<file path="src/rtl/ps2_bus_monitor_if.sv">
// PS/2 line taps and entry-FIFO read port of ps2_bus_monitor.
// master drives the lines and read controls; slave is the monitor.
interface ps2_bus_monitor_if #(
    parameter int unsigned FIFO_DEPTH = 16
);
    localparam int unsigned ADDR_W = $clog2(FIFO_DEPTH);

    logic              ps2c;
    logic              ps2d;
    logic              rd_en;
    logic              clr_overflow;
    logic [11:0]       rd_data;
    logic              empty;
    logic              full;
    logic [ADDR_W:0]   count;
    logic              overflow;
    logic              frame_tick;

    modport master (
        output ps2c, ps2d, rd_en, clr_overflow,
        input  rd_data, empty, full, count, overflow, frame_tick
    );

    modport slave (
        input  ps2c, ps2d, rd_en, clr_overflow,
        output rd_data, empty, full, count, overflow, frame_tick
    );
endinterface

</file>
<file path="src/rtl/ps2_bus_monitor.sv">
// Passive PS/2 snooper: decodes D2H and H2D frames, flags parity/frame/timeout
// errors and queues one 12-bit entry per frame in a first-word fall-through FIFO.
module ps2_bus_monitor #(
    parameter int unsigned FILTER_LEN  = 8,
    parameter int unsigned INHIBIT_CYC = 5000,
    parameter int unsigned TIMEOUT_CYC = 100000,
    parameter int unsigned FIFO_DEPTH  = 16
) (
    input  logic             clk,
    input  logic             reset,
    ps2_bus_monitor_if.slave bus
);
    localparam int unsigned ADDR_W = $clog2(FIFO_DEPTH);
    localparam int unsigned CNT_W  = ADDR_W + 1;
    localparam int unsigned FCNT_W = $clog2(FILTER_LEN + 1);
    localparam int unsigned LOW_W  = $clog2(INHIBIT_CYC + 1);
    localparam int unsigned TO_W   = $clog2(TIMEOUT_CYC + 1);
    localparam int unsigned BIT_W  = 4;

    typedef struct packed {
        logic       dir;
        logic       err_parity;
        logic       err_frame;
        logic       err_timeout;
        logic [7:0] data;
    } entry_t;

    typedef enum logic [2:0] {
        S_RESYNC,
        S_IDLE,
        S_D2H,
        S_INHIBIT,
        S_H2D,
        S_ACK
    } state_t;

    // index 0 = clock line, index 1 = data line
    logic [1:0]        sync1;
    logic [1:0]        sync2;
    logic [1:0]        filt;
    logic [FCNT_W-1:0] fcnt [2];
    logic              filt_c_q;
    logic              c_fall;
    logic              c_rise;

    logic [LOW_W-1:0]  low_cnt;
    logic              low_long;
    logic [TO_W-1:0]   to_cnt;
    logic              in_frame;
    logic              timeout_hit;

    state_t            state, state_n;
    logic [7:0]        data_q, data_n;
    logic [BIT_W-1:0]  bit_q, bit_n;
    logic              par_q, par_n;
    logic              stop_q, stop_n;
    logic              push_c;
    entry_t            entry_c;
    logic              frame_tick_q;
    entry_t            entry_q;

    entry_t            mem [FIFO_DEPTH];
    logic [ADDR_W-1:0] wr_ptr;
    logic [ADDR_W-1:0] rd_ptr;
    logic [CNT_W-1:0]  cnt_q, cnt_n;
    logic              empty_q;
    logic              full_q;
    logic              overflow_q;
    entry_t            rd_data_q;
    logic              do_push;
    logic              do_pop;
    logic              drop;
    logic              head_load;
    entry_t            head_n;

    // Synchronizer and glitch filter; a line only moves after FILTER_LEN agreeing samples
    always_ff @(posedge clk) begin
        if (!reset) begin
            sync1    <= '1;
            sync2    <= '1;
            filt     <= '1;
            filt_c_q <= 1'b1;
            for (int i = 0; i < 2; i++) fcnt[i] <= '0;
        end else begin
            sync1    <= {bus.ps2d, bus.ps2c};
            sync2    <= sync1;
            filt_c_q <= filt[0];
            for (int i = 0; i < 2; i++) begin
                if (sync2[i] == filt[i]) begin
                    fcnt[i] <= '0;
                end else if (fcnt[i] == FCNT_W'(FILTER_LEN - 1)) begin
                    filt[i] <= sync2[i];
                    fcnt[i] <= '0;
                end else begin
                    fcnt[i] <= fcnt[i] + FCNT_W'(1);
                end
            end
        end
    end

    assign c_fall = filt_c_q & ~filt[0];
    assign c_rise = ~filt_c_q & filt[0];

    // Clock-low duration (inhibit detection) and inter-edge timeout counters
    always_ff @(posedge clk) begin
        if (!reset || filt[0]) begin
            low_cnt <= '0;
        end else if (low_cnt != LOW_W'(INHIBIT_CYC)) begin
            low_cnt <= low_cnt + LOW_W'(1);
        end
    end

    assign low_long = ~filt[0] && (low_cnt >= LOW_W'(INHIBIT_CYC - 1));
    assign in_frame = (state == S_D2H) || (state == S_H2D) || (state == S_ACK);

    always_ff @(posedge clk) begin
        if (!reset || !in_frame || c_fall || c_rise) begin
            to_cnt <= '0;
        end else if (to_cnt != TO_W'(TIMEOUT_CYC)) begin
            to_cnt <= to_cnt + TO_W'(1);
        end
    end

    assign timeout_hit = in_frame && (to_cnt == TO_W'(TIMEOUT_CYC));

    always_ff @(posedge clk) begin
        if (!reset) begin
            state        <= S_RESYNC;
            data_q       <= '0;
            bit_q        <= '0;
            par_q        <= 1'b0;
            stop_q       <= 1'b0;
            frame_tick_q <= 1'b0;
            entry_q      <= '0;
        end else begin
            state        <= state_n;
            data_q       <= data_n;
            bit_q        <= bit_n;
            par_q        <= par_n;
            stop_q       <= stop_n;
            frame_tick_q <= push_c;
            entry_q      <= entry_c;
        end
    end

    // Frame decoder: bit index 0..7 data, 8 parity, 9 stop
    always_comb begin
        state_n = state;
        data_n  = data_q;
        bit_n   = bit_q;
        par_n   = par_q;
        stop_n  = stop_q;
        push_c  = 1'b0;
        entry_c = '0;
        unique case (state)
            S_RESYNC: begin
                if (filt[0] && filt[1]) state_n = S_IDLE;
            end
            S_IDLE: begin
                if (c_fall && !filt[1]) begin
                    state_n = S_D2H;
                    data_n  = '0;
                    bit_n   = '0;
                end else if (low_long) begin
                    state_n = S_INHIBIT;
                end
            end
            S_D2H: begin
                if (low_long || timeout_hit) begin
                    push_c              = 1'b1;
                    entry_c.err_timeout = 1'b1;
                    entry_c.data        = data_q;
                    state_n             = low_long ? S_INHIBIT : S_RESYNC;
                end else if (c_fall) begin
                    bit_n = bit_q + BIT_W'(1);
                    if (bit_q < BIT_W'(8)) begin
                        data_n[bit_q[2:0]] = filt[1];
                    end else if (bit_q == BIT_W'(8)) begin
                        par_n = filt[1];
                    end else begin
                        push_c             = 1'b1;
                        entry_c.err_parity = ~^{par_q, data_q};
                        entry_c.err_frame  = ~filt[1];
                        entry_c.data       = data_q;
                        state_n            = S_IDLE;
                    end
                end
            end
            S_INHIBIT: begin
                if (c_rise) begin
                    state_n = filt[1] ? S_IDLE : S_H2D;
                    data_n  = '0;
                    bit_n   = '0;
                end
            end
            S_H2D: begin
                if (timeout_hit) begin
                    push_c              = 1'b1;
                    entry_c.dir         = 1'b1;
                    entry_c.err_timeout = 1'b1;
                    entry_c.data        = data_q;
                    state_n             = S_RESYNC;
                end else if (c_rise) begin
                    bit_n = bit_q + BIT_W'(1);
                    if (bit_q < BIT_W'(8)) begin
                        data_n[bit_q[2:0]] = filt[1];
                    end else if (bit_q == BIT_W'(8)) begin
                        par_n = filt[1];
                    end else begin
                        stop_n  = filt[1];
                        state_n = S_ACK;
                    end
                end
            end
            S_ACK: begin
                if (timeout_hit) begin
                    push_c              = 1'b1;
                    entry_c.dir         = 1'b1;
                    entry_c.err_timeout = 1'b1;
                    entry_c.data        = data_q;
                    state_n             = S_RESYNC;
                end else if (c_fall) begin
                    push_c             = 1'b1;
                    entry_c.dir        = 1'b1;
                    entry_c.err_parity = ~^{par_q, data_q};
                    entry_c.err_frame  = ~stop_q | filt[1];
                    entry_c.data       = data_q;
                    state_n            = S_IDLE;
                end
            end
            default: state_n = S_RESYNC;
        endcase
    end

    // FIFO control; a push while full is only accepted alongside a pop
    always_comb begin
        do_pop    = bus.rd_en && !empty_q;
        do_push   = frame_tick_q && (!full_q || do_pop);
        drop      = frame_tick_q && full_q && !do_pop;
        cnt_n     = cnt_q;
        if (do_push && !do_pop) cnt_n = cnt_q + CNT_W'(1);
        if (!do_push && do_pop) cnt_n = cnt_q - CNT_W'(1);
        head_load = 1'b0;
        head_n    = rd_data_q;
        if (do_pop && (cnt_q > CNT_W'(1))) begin
            head_load = 1'b1;
            head_n    = mem[rd_ptr + ADDR_W'(1)];
        end else if (do_push && (empty_q || do_pop)) begin
            head_load = 1'b1;
            head_n    = entry_q;
        end
    end

    always_ff @(posedge clk) begin
        if (do_push) mem[wr_ptr] <= entry_q;
    end

    always_ff @(posedge clk) begin
        if (!reset) begin
            wr_ptr     <= '0;
            rd_ptr     <= '0;
            cnt_q      <= '0;
            empty_q    <= 1'b1;
            full_q     <= 1'b0;
            overflow_q <= 1'b0;
            rd_data_q  <= '0;
        end else begin
            if (do_push) wr_ptr <= wr_ptr + ADDR_W'(1);
            if (do_pop)  rd_ptr <= rd_ptr + ADDR_W'(1);
            cnt_q   <= cnt_n;
            empty_q <= (cnt_n == '0);
            full_q  <= (cnt_n == CNT_W'(FIFO_DEPTH));
            if (head_load) rd_data_q <= head_n;
            if (drop) begin
                overflow_q <= 1'b1;
            end else if (bus.clr_overflow) begin
                overflow_q <= 1'b0;
            end
        end
    end

    assign bus.rd_data    = rd_data_q;
    assign bus.empty      = empty_q;
    assign bus.full       = full_q;
    assign bus.count      = cnt_q;
    assign bus.overflow   = overflow_q;
    assign bus.frame_tick = frame_tick_q;
endmodule

</file>
<file path="src/flat_wrapper.sv">
// flat-port wrapper written by rule: the top's interface ports become plain ports
module ps2_bus_monitor_flat 
#(
    parameter int unsigned FILTER_LEN  = 8,
    parameter int unsigned INHIBIT_CYC = 5000,
    parameter int unsigned TIMEOUT_CYC = 100000,
    parameter int unsigned FIFO_DEPTH  = 16
)
  (clk, reset, bus_ps2c, bus_ps2d, bus_rd_en, bus_clr_overflow, bus_rd_data, bus_empty, bus_full, bus_count, bus_overflow, bus_frame_tick);
  ps2_bus_monitor_if #(.FIFO_DEPTH(FIFO_DEPTH)) bus_i ();
  input  logic clk;
  input  logic reset;
  input wire logic [$bits(bus_i.ps2c)-1:0] bus_ps2c;
  input wire logic [$bits(bus_i.ps2d)-1:0] bus_ps2d;
  input wire logic [$bits(bus_i.rd_en)-1:0] bus_rd_en;
  input wire logic [$bits(bus_i.clr_overflow)-1:0] bus_clr_overflow;
  output wire logic [$bits(bus_i.rd_data)-1:0] bus_rd_data;
  output wire logic [$bits(bus_i.empty)-1:0] bus_empty;
  output wire logic [$bits(bus_i.full)-1:0] bus_full;
  output wire logic [$bits(bus_i.count)-1:0] bus_count;
  output wire logic [$bits(bus_i.overflow)-1:0] bus_overflow;
  output wire logic [$bits(bus_i.frame_tick)-1:0] bus_frame_tick;
  assign bus_i.ps2c = bus_ps2c;
  assign bus_i.ps2d = bus_ps2d;
  assign bus_i.rd_en = bus_rd_en;
  assign bus_i.clr_overflow = bus_clr_overflow;
  assign bus_rd_data = bus_i.rd_data;
  assign bus_empty = bus_i.empty;
  assign bus_full = bus_i.full;
  assign bus_count = bus_i.count;
  assign bus_overflow = bus_i.overflow;
  assign bus_frame_tick = bus_i.frame_tick;
  ps2_bus_monitor #(.FILTER_LEN(FILTER_LEN), .INHIBIT_CYC(INHIBIT_CYC), .TIMEOUT_CYC(TIMEOUT_CYC), .FIFO_DEPTH(FIFO_DEPTH)) u_core (.clk(clk), .reset(reset), .bus(bus_i));
endmodule
</file>
<file path="config.mk">
export PLATFORM = ihp-sg13g2
export DESIGN_NAME = ps2_bus_monitor_flat
export DESIGN_NICKNAME = d
export VERILOG_FILES = /design/src/rtl/ps2_bus_monitor_if.sv /design/src/rtl/ps2_bus_monitor.sv /design/src/flat_wrapper.sv
export SDC_FILE = /design/constraint.sdc
export NUM_CORES = 1
export LEC_CHECK = 0
export BUFFER_PORTS_ARGS = -buffer_cell sg13g2_buf_2
export CAP_MARGIN = 0
export CORE_MARGIN = 22
export CORE_UTILIZATION = 45
export DETAILED_ROUTE_END_ITERATION = 6
export PLACE_DENSITY_LB_ADDON = 0.05
export REMOVE_ABC_BUFFERS = 1
export SETUP_SLACK_MARGIN = 0.4
export SLEW_MARGIN = 10
export SYNTH_ARGS = -nofsm -noshare
export SYNTH_HDL_FRONTEND = slang
export SYNTH_SLANG_ARGS = --single-unit
</file>
<file path="constraint.sdc">
create_clock -name clk -period 4.03 [get_ports clk]
set_input_delay 0.2015 -clock clk [delete_from_list [all_inputs] [get_ports clk]]
set_output_delay 0.2015 -clock clk [all_outputs]
set_load 0.02 [all_outputs]
</file>
==> metrics.txt, run 1 <==
status=completed; fraction of power consumed by the clock network=0.353; max_slew headroom=0.6876; post-CTS setup repair buffer count=0; CTS clk-pin slew, worst paths=~0.030 ns; Clk Tree Root Cell=buf_8; DP Area=around 28000 um^2; IO Port Bufs=26; final core area utilization=0.5261; DP Wirelength=approximately 32000 um; Worst Path Arrival=around 2.4 ns; H-tree lvl count=3; Num Clock Sinks=around 300; Reg2Reg Setup Slack=around 1.9 ns; final max-slew violation count=0; detailed-route wire length per cell=about 29 um; Total GRT Usage=0.07281; critical path cell sequence=buf_1, buf_1, buf_1, buf_1, mux4_1, mux4_1, nor2b_1, a21oi_1, nor2_1; number of DRC markers in iteration 0=359; die area=between 80000 and 90000 um^2; CP max-delay cell=buf_1; kind of cell adding the most delay to the critical path=buffers and inverters; grt ovf=0; Data required, critical path=4.21 ns; Yosys Warn Count=1; switching pwr=between 1 and 1.5 mW; clock tree from TritonCTS=done; leakage power of the design=between 1500 and 2000 nW; cells after synthesis=about 1200; buffer depth of the longest clock path=3; Avg Synthesized Cell Area=22.30 um^2; cell area after synthesis=25800 um^2; startpoint of the lowest-slack register-to-register path=u_core.rd_ptr[1]; launching element type of the critical path=flip-flop; number of antenna violations at the first check in global routing=0; sw frac=0.1612; Final ANT Viol Nets=0; area share of the leading cell type in the synthesized netlist=0.5602; starting density of the core=0.4532; setup tns final=0 ns; share of the yosys chip area belonging to registers=0.5602; amount of wire on Metal3 after detailed routing=approximately 20000 um; fraction of layout cells with a size suffix above 1=0.05386; number of buffers inserted during clock tree synthesis=46; pin count of the biggest net entering global routing=9; count of inserted tapcells=0; maximum net fanout on the critical path=8; hold_sp=bus_ps2c; fill cell count=between 3000 and 4000; cell types with the largest area share after synthesis=dfrbpq_1, mux2_1, mux4_1; number of vias per cell after detailed routing=5.894; endpoint of the worst-slack reg-to-reg timing path=u_core.bus.rd_data[11]; cell type with the largest total area after synthesis=dfrbpq_1; final hold vios=0; P&R area growth vs syn=16.08%; total core area=~57000 um^2; category of the worst setup path capture point=flip-flop; slew of the pin with the lowest slew margin=between 0.7 and 0.8 ns; Peak Freq=approximately 0.46 GHz; power density over the cells=about 230 nW/um^2; Final Critical Period=about 2.2 ns; wire length reported by the detailed router=roughly 44000 um; Top Ports=27; global-route wire length before repair=roughly 70000 um; unrepaired setup endpoints after global routing=no; Buffers & Inverters on Critical Path=4; Placement Rows=63; type of the worst setup path=flip-flop to flip-flop; final standard cell area without fillers=about 30000 um^2; total Metal4 wirelength after detailed routing=about 700 um; Final Cycle Share=0.5406; post-cts resize count=0; Post-route DRC=0; Final setup violation count=0; first-pass detailed-route iteration total=4; path type of the worst min-delay path=primary input to flip-flop; register bit total from synthesis=slightly below 300; peak supply drop=slightly below 3000 uV; max-cap violations=0; vias in the first global route=roughly 9500; worst-case reg-to-reg path depth=9; width of the die=~280 um; end point of the worst hold path=u_core.sync1[0]; number of stages on the worst hold path=2; n_diodes=0; synth unique cells=36; wire length on Metal2=23910 um; Pint=between 5 and 6 mW; y dimension of the die=283.4 um; insertion delay to the later sink of the worst-skew pair=0.31 ns; pins over their fanout limit=0; number of nets in the layout=1508; most numerous cell on the critical path=buf_1; Worst Skew=between 0.005 and 0.006 ns; share of power burned in registers=0.582; Final GP Congestion=around 0.47; Hold-fix buffers, CTS=0; detailed-route via count=between 8000 and 9000; power share of the combinational group=0.065; delay of the slowest critical-path stage=0.33 ns
==> synthesized netlist by cell type <==
| library cell | instances |
|---|---|
| tiehi | 1 |
| nor4_1 | 6 |
| buf_8 | 2 |
| a21o_1 | 4 |
| nand2_1 | 63 |
| dfrbpq_1 | 295 |
| nor3_1 | 34 |
| nor2_2 | 1 |
| a21oi_2 | 1 |
| o21ai_1 | 27 |
| buf_1 | 82 |
| nand3b_1 | 1 |
| xor2_1 | 25 |
| nand3_1 | 27 |
| a21oi_1 | 23 |
| nor4_2 | 1 |
| and4_1 | 8 |
| mux4_1 | 52 |
| inv_2 | 1 |
| nor3_2 | 2 |
| nor2_1 | 86 |
| inv_1 | 24 |
| or3_1 | 2 |
| or4_1 | 5 |
| nand4_1 | 6 |
| or2_1 | 5 |
| xnor2_1 | 31 |
| mux2_1 | 216 |
| nor2b_1 | 30 |
| nand2b_1 | 25 |
| and3_1 | 4 |
| and2_1 | 17 |
| buf_4 | 1 |
| a221oi_1 | 5 |
| a22oi_1 | 19 |
| buf_2 | 25 |
==> cells by family (layout without fill, tap and decap cells) <==
logic type,count (synthesis),count (layout),synth area share
AO/OA/AOI/OAI,79,79,0.03092
XOR/XNOR,56,56,0.03151
buffers and inverters,135,188,0.03960
flip-flops,295,295,0.5602
multiplexers,268,268,0.2287
other,1,295,0.0002813
AND/OR/NAND/NOR,323,323,0.1088
==> power by group through the flow <==
stage	registers [mW]	clock network (mW)	logic (mW)
floorplan	4.13	0	0.331
global placement	4.10	0	0.448
detailed placement	4.10	0	0.449
CTS	4.06	2.50	0.449
global route	4.07	2.60	0.491
finish	4.06	2.47	0.451
==> worst reg2reg max path, stage delays in order (launching register included) <==
cell and delay, ns:
dfrbpq_1 0.25, buf_1 0.20, buf_1 0.27, buf_1 0.31
buf_1 0.33, mux4_1 0.30, mux4_1 0.19, nor2b_1 0.08
a21oi_1 0.07, nor2_1 0.04
==> flip-flops by register name (all words and copies together) (netlist names), 5 cells and up <==
signal	cells
u_core.bus.count	5
u_core.bus.rd_data	12
u_core.data_q	8
u_core.entry_q	12
u_core.fcnt	8
u_core.low_cnt	13
u_core.mem	192
u_core.to_cnt	17
==> cells in the final DEF, fill, tap and decap left out <==
cell type,instances
mux2_1,216
buf_1,87
buf_16,40
nor4_2,1
a21oi_2,1
nor3_1,34
o21ai_1,27
nor4_1,6
a21oi_1,23
buf_2,26
nor2b_1,30
a22oi_1,19
and3_1,4
and2_1,17
nand2_1,63
mux4_1,52
or2_1,5
nand3b_1,1
and4_1,8
dfrbpq_1,295
or3_1,2
nand2b_1,25
nor2_1,86
tiehi,295
nor3_2,2
nand4_1,6
xor2_1,25
a21o_1,4
nor2_2,1
inv_1,25
nand3_1,27
xnor2_1,31
a221oi_1,5
or4_1,5
inv_2,1
buf_8,9
==> area by class of cell <==
class	count	area [um^2]	share of cell area
clock buffers	49	2027	0.06767
clock inverters	1	5.443	0.0001818
inverters	25	137.9	0.004604
multi-input cells	726	10320	0.3445
flip-flops and latches	295	14450	0.4826
tie cells	295	2141	0.07149
repair buffers	113	867.3	0.02896
==> how the worst max path moves through the flow <==
stage / from / end / slack, ns / cells after the start
2_1_floorplan: u_core.rd_ptr[0] / u_core.bus.rd_data[11] / 1.18 / 6
3_3_place_gp: u_core.rd_ptr[1] / u_core.bus.rd_data[3] / 1.86 / 9
3_5_place_dp: u_core.rd_ptr[1] / u_core.bus.rd_data[11] / 1.84 / 9
4_1_cts: u_core.rd_ptr[1] / u_core.bus.rd_data[11] / 1.83 / 9
5_1_grt: u_core.rd_ptr[1] / u_core.bus.rd_data[11] / 1.71 / 9
6_report: u_core.rd_ptr[1] / u_core.bus.rd_data[11] / 1.85 / 9
==> routing by layer <==
layer   global-route usage  part of all wire
Metal4            0.001391             0.016
Metal2              0.1781              0.54
Metal3              0.1180              0.44
Metal5                   0           0.00016
==> through the flow <==
stage / hold WS [ns] / setup slack (ns) / std cells / power, mW
after floorplan: 0.2517 / 1.175 / 1341 / 4.466
after global placement: 0.2662 / 1.856 / 1454 / 4.545
after detailed placement: 0.2657 / 1.839 / 1454 / 4.547
after CTS: 0.01823 / 1.833 / 1504 / 7.018
after global routing: 0.006844 / 1.708 / 1504 / 7.162
final: 0.05256 / 1.851 / 1504 / 6.984
No activity file was read; power rests on OpenSTA's default activity.
==> inputs of run 2 (changes only) <==
--- a/config.mk
+++ b/config.mk
@@ -5,6 +5,7 @@
 export SDC_FILE = /design/constraint.sdc
 export NUM_CORES = 1
 export LEC_CHECK = 0
+export ABC_AREA = 1
 export BUFFER_PORTS_ARGS = -buffer_cell sg13g2_buf_2
 export CAP_MARGIN = 0
 export CORE_MARGIN = 22
==> constraint.sdc (replaced) <==
create_clock -name clk -period 2.02 [get_ports clk]
set_input_delay 0.101 -clock clk [delete_from_list [all_inputs] [get_ports clk]]
set_output_delay 0.101 -clock clk [all_outputs]
set_load 0.02 [all_outputs]
==> metrics.txt, run 2 <==
status=completed; slew of the pin with the lowest slew margin=0.3095 ns (-0.4737 ns); max_slew headroom=0.8766 (+0.1889); Top Ports=27 (unchanged); final cell count without fillers=1949 (+30%); Final Cycle Share=0.7532 (+0.2126); pins over their fanout limit=0 (unchanged); cell area after synthesis=24590 um^2 (-4.7%); Data required, critical path=2.20 ns (-2.01 ns); P&R area growth vs syn=22.15%; number of DRC markers in iteration 0=434 (+21%); wire length on Metal2=25710 um (+7.5%); width of the die=277.8 um (-2.0%); Total GRT Usage=0.08119 (+0.008382); post-placement setup slack=0.3231 ns (-1.516 ns); Largest regs=u_core.mem: 192 flops, u_core.to_cnt: 17 flops, u_core.low_cnt: 13 flops; Worst Path Arrival=1.70 ns (-0.66 ns); Post-route DRC=0 (unchanged); Worst Skew=0.008130 ns (+0.002427 ns); starting density of the core=0.4572 (+0.003985); number of buffers inserted during clock tree synthesis=46 (unchanged); total Metal4 wirelength after detailed routing=1209 um (+71%); footprint of the flip-flops and latches=14450 um^2 (about the same); Num Clock Sinks=295 (unchanged); CP max-delay cell=dfrbpq_1; power density over the cells=478.8 nW/um^2 (+110%); delay of the slowest critical-path stage=0.24 ns (-0.09 ns); Final ANT Viol Nets=0 (unchanged); launching element type of the critical path=flip-flop; path type of the worst min-delay path=primary input to flip-flop; share of power burned in registers=0.566 (-0.016); first-pass detailed-route iteration total=5 (+1); cell types with the largest area share after synthesis=dfrbpq_1, nand2_1, o21ai_1; DP Wirelength=35560 um (+10%); cells after synthesis=1487 (+29%); largest reg by FF count=u_core.mem; most used cells in the layout excluding fill and tap cells=tiehi, dfrbpq_1, nand2_1; detailed-route via count=11080 (+25%); register bit total from synthesis=295 (unchanged); max-cap violations=0 (unchanged); Placement Rows=61 (-3.2%); switching pwr=2.672 mW (+140%); buffer depth of the longest clock path=3 (unchanged); most frequent standard cell in the layout excluding fill and tap cells=tiehi; global-route wire length before repair=73900 um (+8.7%); Peak Freq=0.6573 GHz (+43%); pin count of the biggest net entering global routing=9 (unchanged); Clk Tree Root Cell=buf_8; final max-slew violation count=0 (unchanged); cell type with the largest total area after synthesis=dfrbpq_1; n_diodes=0 (unchanged); Final Critical Period=1.521 ns (-0.6572 ns); cell types with the highest counts after synthesis=nand2_1, dfrbpq_1, o21ai_1; die area=77160 um^2 (-4.0%); insertion delay to the later sink of the worst-skew pair=0.31 ns (about the same); number of vias per cell after detailed routing=5.687 (-3.5%); fraction of layout cells with a size suffix above 1=0.09389 (+0.04004); peak supply drop=25380 uV (+770%); amount of wire on Metal3 after detailed routing=20960 um (+6.4%); count of inserted tapcells=0 (unchanged); Yosys Warn Count=1 (unchanged); CTS clk-pin slew, worst paths=0.03 ns (about the same); type of the worst setup path=flip-flop to flip-flop; synth unique cells=35 (-2.8%); power share of the combinational group=0.094 (+0.029); most repeated cell in the gate-level netlist after synthesis=nand2_1; most numerous cell on the critical path=nand3_1; total core area=53790 um^2 (-5.5%); Final GP Congestion=0.4687 (-0.34%); grt ovf=0 (unchanged); number of placed instances, taps included=1862 (+28%); critical path cell sequence=nand2_2, inv_4, nand2_1, xnor2_1, buf_4, buf_2, nand3_1, nand3_1, a21o_1, a21oi_1; most instantiated flip-flop cell in the synthesis netlist=dfrbpq_1; final hold vios=0 (unchanged); vias in the first global route=11180 (+18%); Avg Synthesized Cell Area=16.54 um^2 (-26%); share of the yosys chip area belonging to registers=0.5877 (+0.02755); unrepaired setup endpoints after global routing=yes; maximum net fanout on the critical path=8 (unchanged); wire length reported by the detailed router=47870 um (+8.0%); detailed-route wire length per cell=24.56 um (-17%); fraction of power consumed by the clock network=0.340 (-0.013); fill cell count=2951 (-3.1%); leakage power of the design=1630 nW (-12%); H-tree lvl count=3 (unchanged); setup tns final=0 ns (unchanged); kind of cell adding the most delay to the critical path=simple AND/OR/NAND/NOR gates; Buffers & Inverters on Critical Path=3 (-1); minimum setup slack in the final design=0.4985 ns (-1.353 ns); area share of the leading cell type in the synthesized netlist=0.5877 (+0.02755); Final setup violation count=0 (unchanged); category of the worst setup path capture point=flip-flop; flip-flop count of the largest register after layout=192 (unchanged); y dimension of the die=277.8 um (-2.0%); multi-input logic area=8974 um^2 (-13%); IO Port Bufs=26 (unchanged); sw frac=0.1858 (+0.02452); number of nets in the layout=1953 (+30%); Pint=11.71 mW (+100%); clock tree from TritonCTS=done; number of antenna violations at the first check in global routing=0 (unchanged)
==> run 2: cell count changes in the layout (fill, tap and decap cells not counted), moves of 28 or more <==
cell	before	now
mux4_1	52	0
inv_1	25	89
a22oi_1	19	93
buf_1	87	138
nand2_2	0	28
o21ai_1	27	211
nand2_1	63	288
mux2_1	216	0
a21oi_1	23	52
nand3_1	27	86
==> run 2: power groups by stage <==
stage | Sequential (mW) | Clock (mW) | Combinational [mW]
2_1_floorplan | 8.21 | 0 | 0.699
3_3_place_gp | 8.20 | 0 | 1.27
3_5_place_dp | 8.20 | 0 | 1.27
4_1_cts | 8.14 | 4.96 | 1.29
5_1_grt | 8.14 | 5.16 | 1.51
6_report | 8.14 | 4.90 | 1.35
==> run 2: cell families after synthesis <==
logic type / after synthesis / synth area share
xor gates and xnor gates: 15 / 0.008855
DFF: 295 / 0.5877
other: 1 / 0.0002952
AOI/OAI and AO/OA: 371 / 0.1457
and+or+nand+nor: 619 / 0.2050
buffers and inverters: 186 / 0.05246
==> run 2: area by class of cell <==
type | count | share of cell area
Clock buffer | 49 | 0.06747
Clock inverter | 1 | 0.0001812
Inverter | 93 | 0.01776
Multi-Input combinational cell | 1005 | 0.2987
Sequential cell | 295 | 0.4812
Tie cell | 295 | 0.07127
Timing Repair Buffer | 211 | 0.06342
==> run 2: worst paths after layout <==
check,start,end,slack (ns),cells after the start
setup / recovery,u_core.rd_ptr[1],u_core.bus.rd_data[6],0.50,10
setup reg to reg,u_core.rd_ptr[1],u_core.bus.rd_data[6],0.50,10
hold / removal,bus_rd_en,u_core.bus.overflow,0.17,4
hold reg to reg,u_core.sync1[0],u_core.sync2[0],0.26,1
==> run 2: metal layers <==
metal,up-vias,part of all wire,track usage
Metal5,-,0,0
Metal2,5018,0.54,0.2012
Metal3,174,0.44,0.1297
Metal4,0,0.025,0.001399
Metal1,5891,-,-
==> run 2: metrics by stage <==
stage	total power [mW]	util	hold slack (ns)	instance area [um^2]
2_1_floorplan	8.913	-	0.1743	25960
3_3_place_gp	9.470	0.5091	0.2544	27380
3_5_place_dp	9.474	0.5091	0.2547	27380
4_1_cts	14.39	0.5498	0.1420	29570
5_1_grt	14.81	0.5585	0.1791	30040
6_report	14.38	0.5585	0.1741	30040
==> run 2: worst min-delay path, delay by kind of cell <==
family	cells	cell delay, ns
buf+inv	1	0.06
simple gates	2	0.22
compound gates	1	0.06
==> run 2: what timing repair did <==
item | CTS | global route
resized for setup | 4 | 39
setup buffers | 6 | 27
endpoints found under the setup margin | 39 | 211
pin swaps | 3 | 11
hold endpoints to repair | 6 | 0
hold buffers | 4 | 0
==> inputs of run 3 (changes only) <==
==> constraint.sdc (replaced) <==
create_clock -name clk -period 1.2 [get_ports clk]
set_input_delay 0.06 -clock clk [delete_from_list [all_inputs] [get_ports clk]]
set_output_delay 0.06 -clock clk [all_outputs]
set_load 0.02 [all_outputs]
==> metrics.txt, run 3 (synthesized netlist as in run 2, its figures left out) <==
count of inserted tapcells=0 (unchanged); most frequent standard cell in the layout excluding fill and tap cells=tiehi; CTS clk-pin slew, worst paths=0.03 ns (about the same); Worst Path Arrival=1.56 ns (-0.14 ns); Worst Skew=0.008044 ns (-0.00008615 ns); Final Critical Period=1.385 ns (-0.1364 ns); type of the worst setup path=flip-flop to flip-flop; flip-flop count of the largest register after layout=192 (unchanged); vias in the first global route=12270 (+9.8%); starting density of the core=0.4572 (unchanged); H-tree lvl count=3 (unchanged); status=complete, but fails checks; setup tns final=-15.45 ns (-15.45 ns); Reg2Reg Setup Slack=-0.19 ns (-0.68 ns); Final setup violation count=242 (+242); most used cells in the layout excluding fill and tap cells=tiehi, dfrbpq_1, buf_1; number of antenna violations at the first check in global routing=0 (unchanged); buffer depth of the longest clock path=3 (unchanged); category of the worst setup path capture point=flip-flop; pin count of the biggest net entering global routing=9 (unchanged); leakage power of the design=1373 nW (-16%); unrepaired setup endpoints after global routing=yes; power density over the cells=707.0 nW/um^2 (+48%); number of vias per cell after detailed routing=5.549 (-2.4%); y dimension of the die=277.8 um (unchanged); IO Port Bufs=26 (unchanged); endpoint of the worst-slack reg-to-reg timing path=u_core.rd_ptr[1]; global-route wire length before repair=82390 um (+11%); width of the die=277.8 um (unchanged); wire length reported by the detailed router=54410 um (+14%); Num Clock Sinks=295 (unchanged); timing startpoint of the critical path=u_core.rd_ptr[1]; pins over their fanout limit=0 (unchanged); worst-case reg-to-reg path depth=16 (+6); insertion delay to the later sink of the worst-skew pair=0.31 ns (about the same); Largest regs=u_core.mem: 192 flops, u_core.to_cnt: 17 flops, u_core.low_cnt: 13 flops; number of placed instances, taps included=2059 (+11%); clock tree from TritonCTS=done; worst slack on hold paths=0.06366 ns (-0.1105 ns); Placement Rows=61 (unchanged); n_diodes=0 (unchanged); violations in the final reports=negative setup slack; first-pass detailed-route iteration total=4 (-1); Final Cycle Share=1.154 (+0.4010); DP Wirelength=37780 um (+6.2%); number of DRC markers in iteration 0=703 (+62%); Critical Path Sink=u_core.rd_ptr[1]; grt ovf=0 (unchanged); Top Ports=27 (unchanged); path type of the worst min-delay path=primary input to flip-flop; final max-slew violation count=0 (unchanged); max-cap violations=0 (unchanged); slew of the pin with the lowest slew margin=0.2912 ns (-0.01823 ns); fill cell count=2508 (-15%); fraction of layout cells with a size suffix above 1=0.2515 (+0.1576); post-placement setup slack=-0.2110 ns (-0.5341 ns); Total GRT Usage=0.09008 (+0.008886); Post-route DRC=0 (unchanged); detailed-route wire length per cell=24.35 um (-0.88%); Final GP Congestion=0.4756 (+1.5%); number of buffers inserted during clock tree synthesis=46 (unchanged); launching element type of the critical path=flip-flop; P&R area growth vs syn=48.08%; maximum net fanout on the critical path=3 (-5); number of nets in the layout=2239 (+15%); minimum setup slack in the final design=-0.1850 ns (-0.6836 ns); Clk Tree Root Cell=buf_8; detailed-route via count=12400 (+12%); startpoint of the lowest-slack register-to-register path=u_core.rd_ptr[1]; largest reg by FF count=u_core.mem; final hold vios=0 (unchanged); peak supply drop=12170 uV (-52%); Data required, critical path=1.38 ns (-0.82 ns); max_slew headroom=0.8839 (+0.007271); Peak Freq=0.7220 GHz (+9.8%); Final ANT Viol Nets=0 (unchanged); total core area=53790 um^2 (unchanged); final cell count without fillers=2235 (+15%); die area=77160 um^2 (unchanged)
[run 3: critical path, cell delays in order (launching register included)]
cell,delay [ns]
dfrbpq_2,0.21
buf_8,0.08
buf_1,0.07
buf_2,0.08
buf_1,0.06
buf_1,0.08
buf_1,0.07
buf_1,0.07
buf_2,0.07
buf_1,0.07
buf_1,0.07
buf_1,0.06
buf_1,0.06
buf_1,0.07
buf_1,0.07
nor2_1,0.03
nor3_1,0.07
[run 3: worst min path at each step]
stage,start,end,cells past startpoint
global route,reset,u_core.entry_q[8],4
CTS,reset,u_core.entry_q[8],4
finish,reset,u_core.entry_q[8],4
global placement,bus_ps2c,u_core.sync1[0],2
floorplan,reset,u_core.sync1[0],1
detailed placement,bus_ps2d,u_core.sync1[1],2
[run 3: routing by layer]
metal   global-route usage  share of wire  routed length, um
Metal2              0.2349           0.57              30870
Metal3              0.1348           0.40              21680
Metal4            0.001567          0.034               1860
Metal5                   0              0                  0
[run 3: repair_timing]
action,in CTS,in global routing
endpoints found under the hold margin,5,0
pin swaps,67,71
setup endpoints to repair,279,295
hold buffers,6,0
gates cloned,0,0
setup buffers,102,18
resized for setup,272,210
[run 3: metrics by stage]
| step | area (um^2) | power, mW | utilization |
|---|---|---|---|
| after global routing | 36420 | 26.48 | 0.6770 |
| final | 36420 | 25.75 | 0.6770 |
| after global placement | 29930 | 16.52 | 0.5564 |
| after floorplan | 25960 | 15.00 | - |
| after CTS | 35050 | 25.36 | 0.6516 |
| after detailed placement | 29930 | 16.55 | 0.5564 |
[run 3: where the power goes]
group | total [mW] | internal, mW | switching, mW
clock | 8.29 | 5.38 | 2.91
sequential | 13.7 | 13.6 | 0.103
combinational | 3.77 | 1.84 | 1.93
[run 3: area by class of cell]
cell class	instances	area, um^2	area share
clock buffer	49	2027	0.05565
inverter	93	595.1	0.01634
sequential	295	14470	0.3974
clock inverter	1	5.443	0.0001495
tie	295	2141	0.05879
timing repair buffer	497	7448	0.2045
multi-input combinational	1005	9727	0.2671
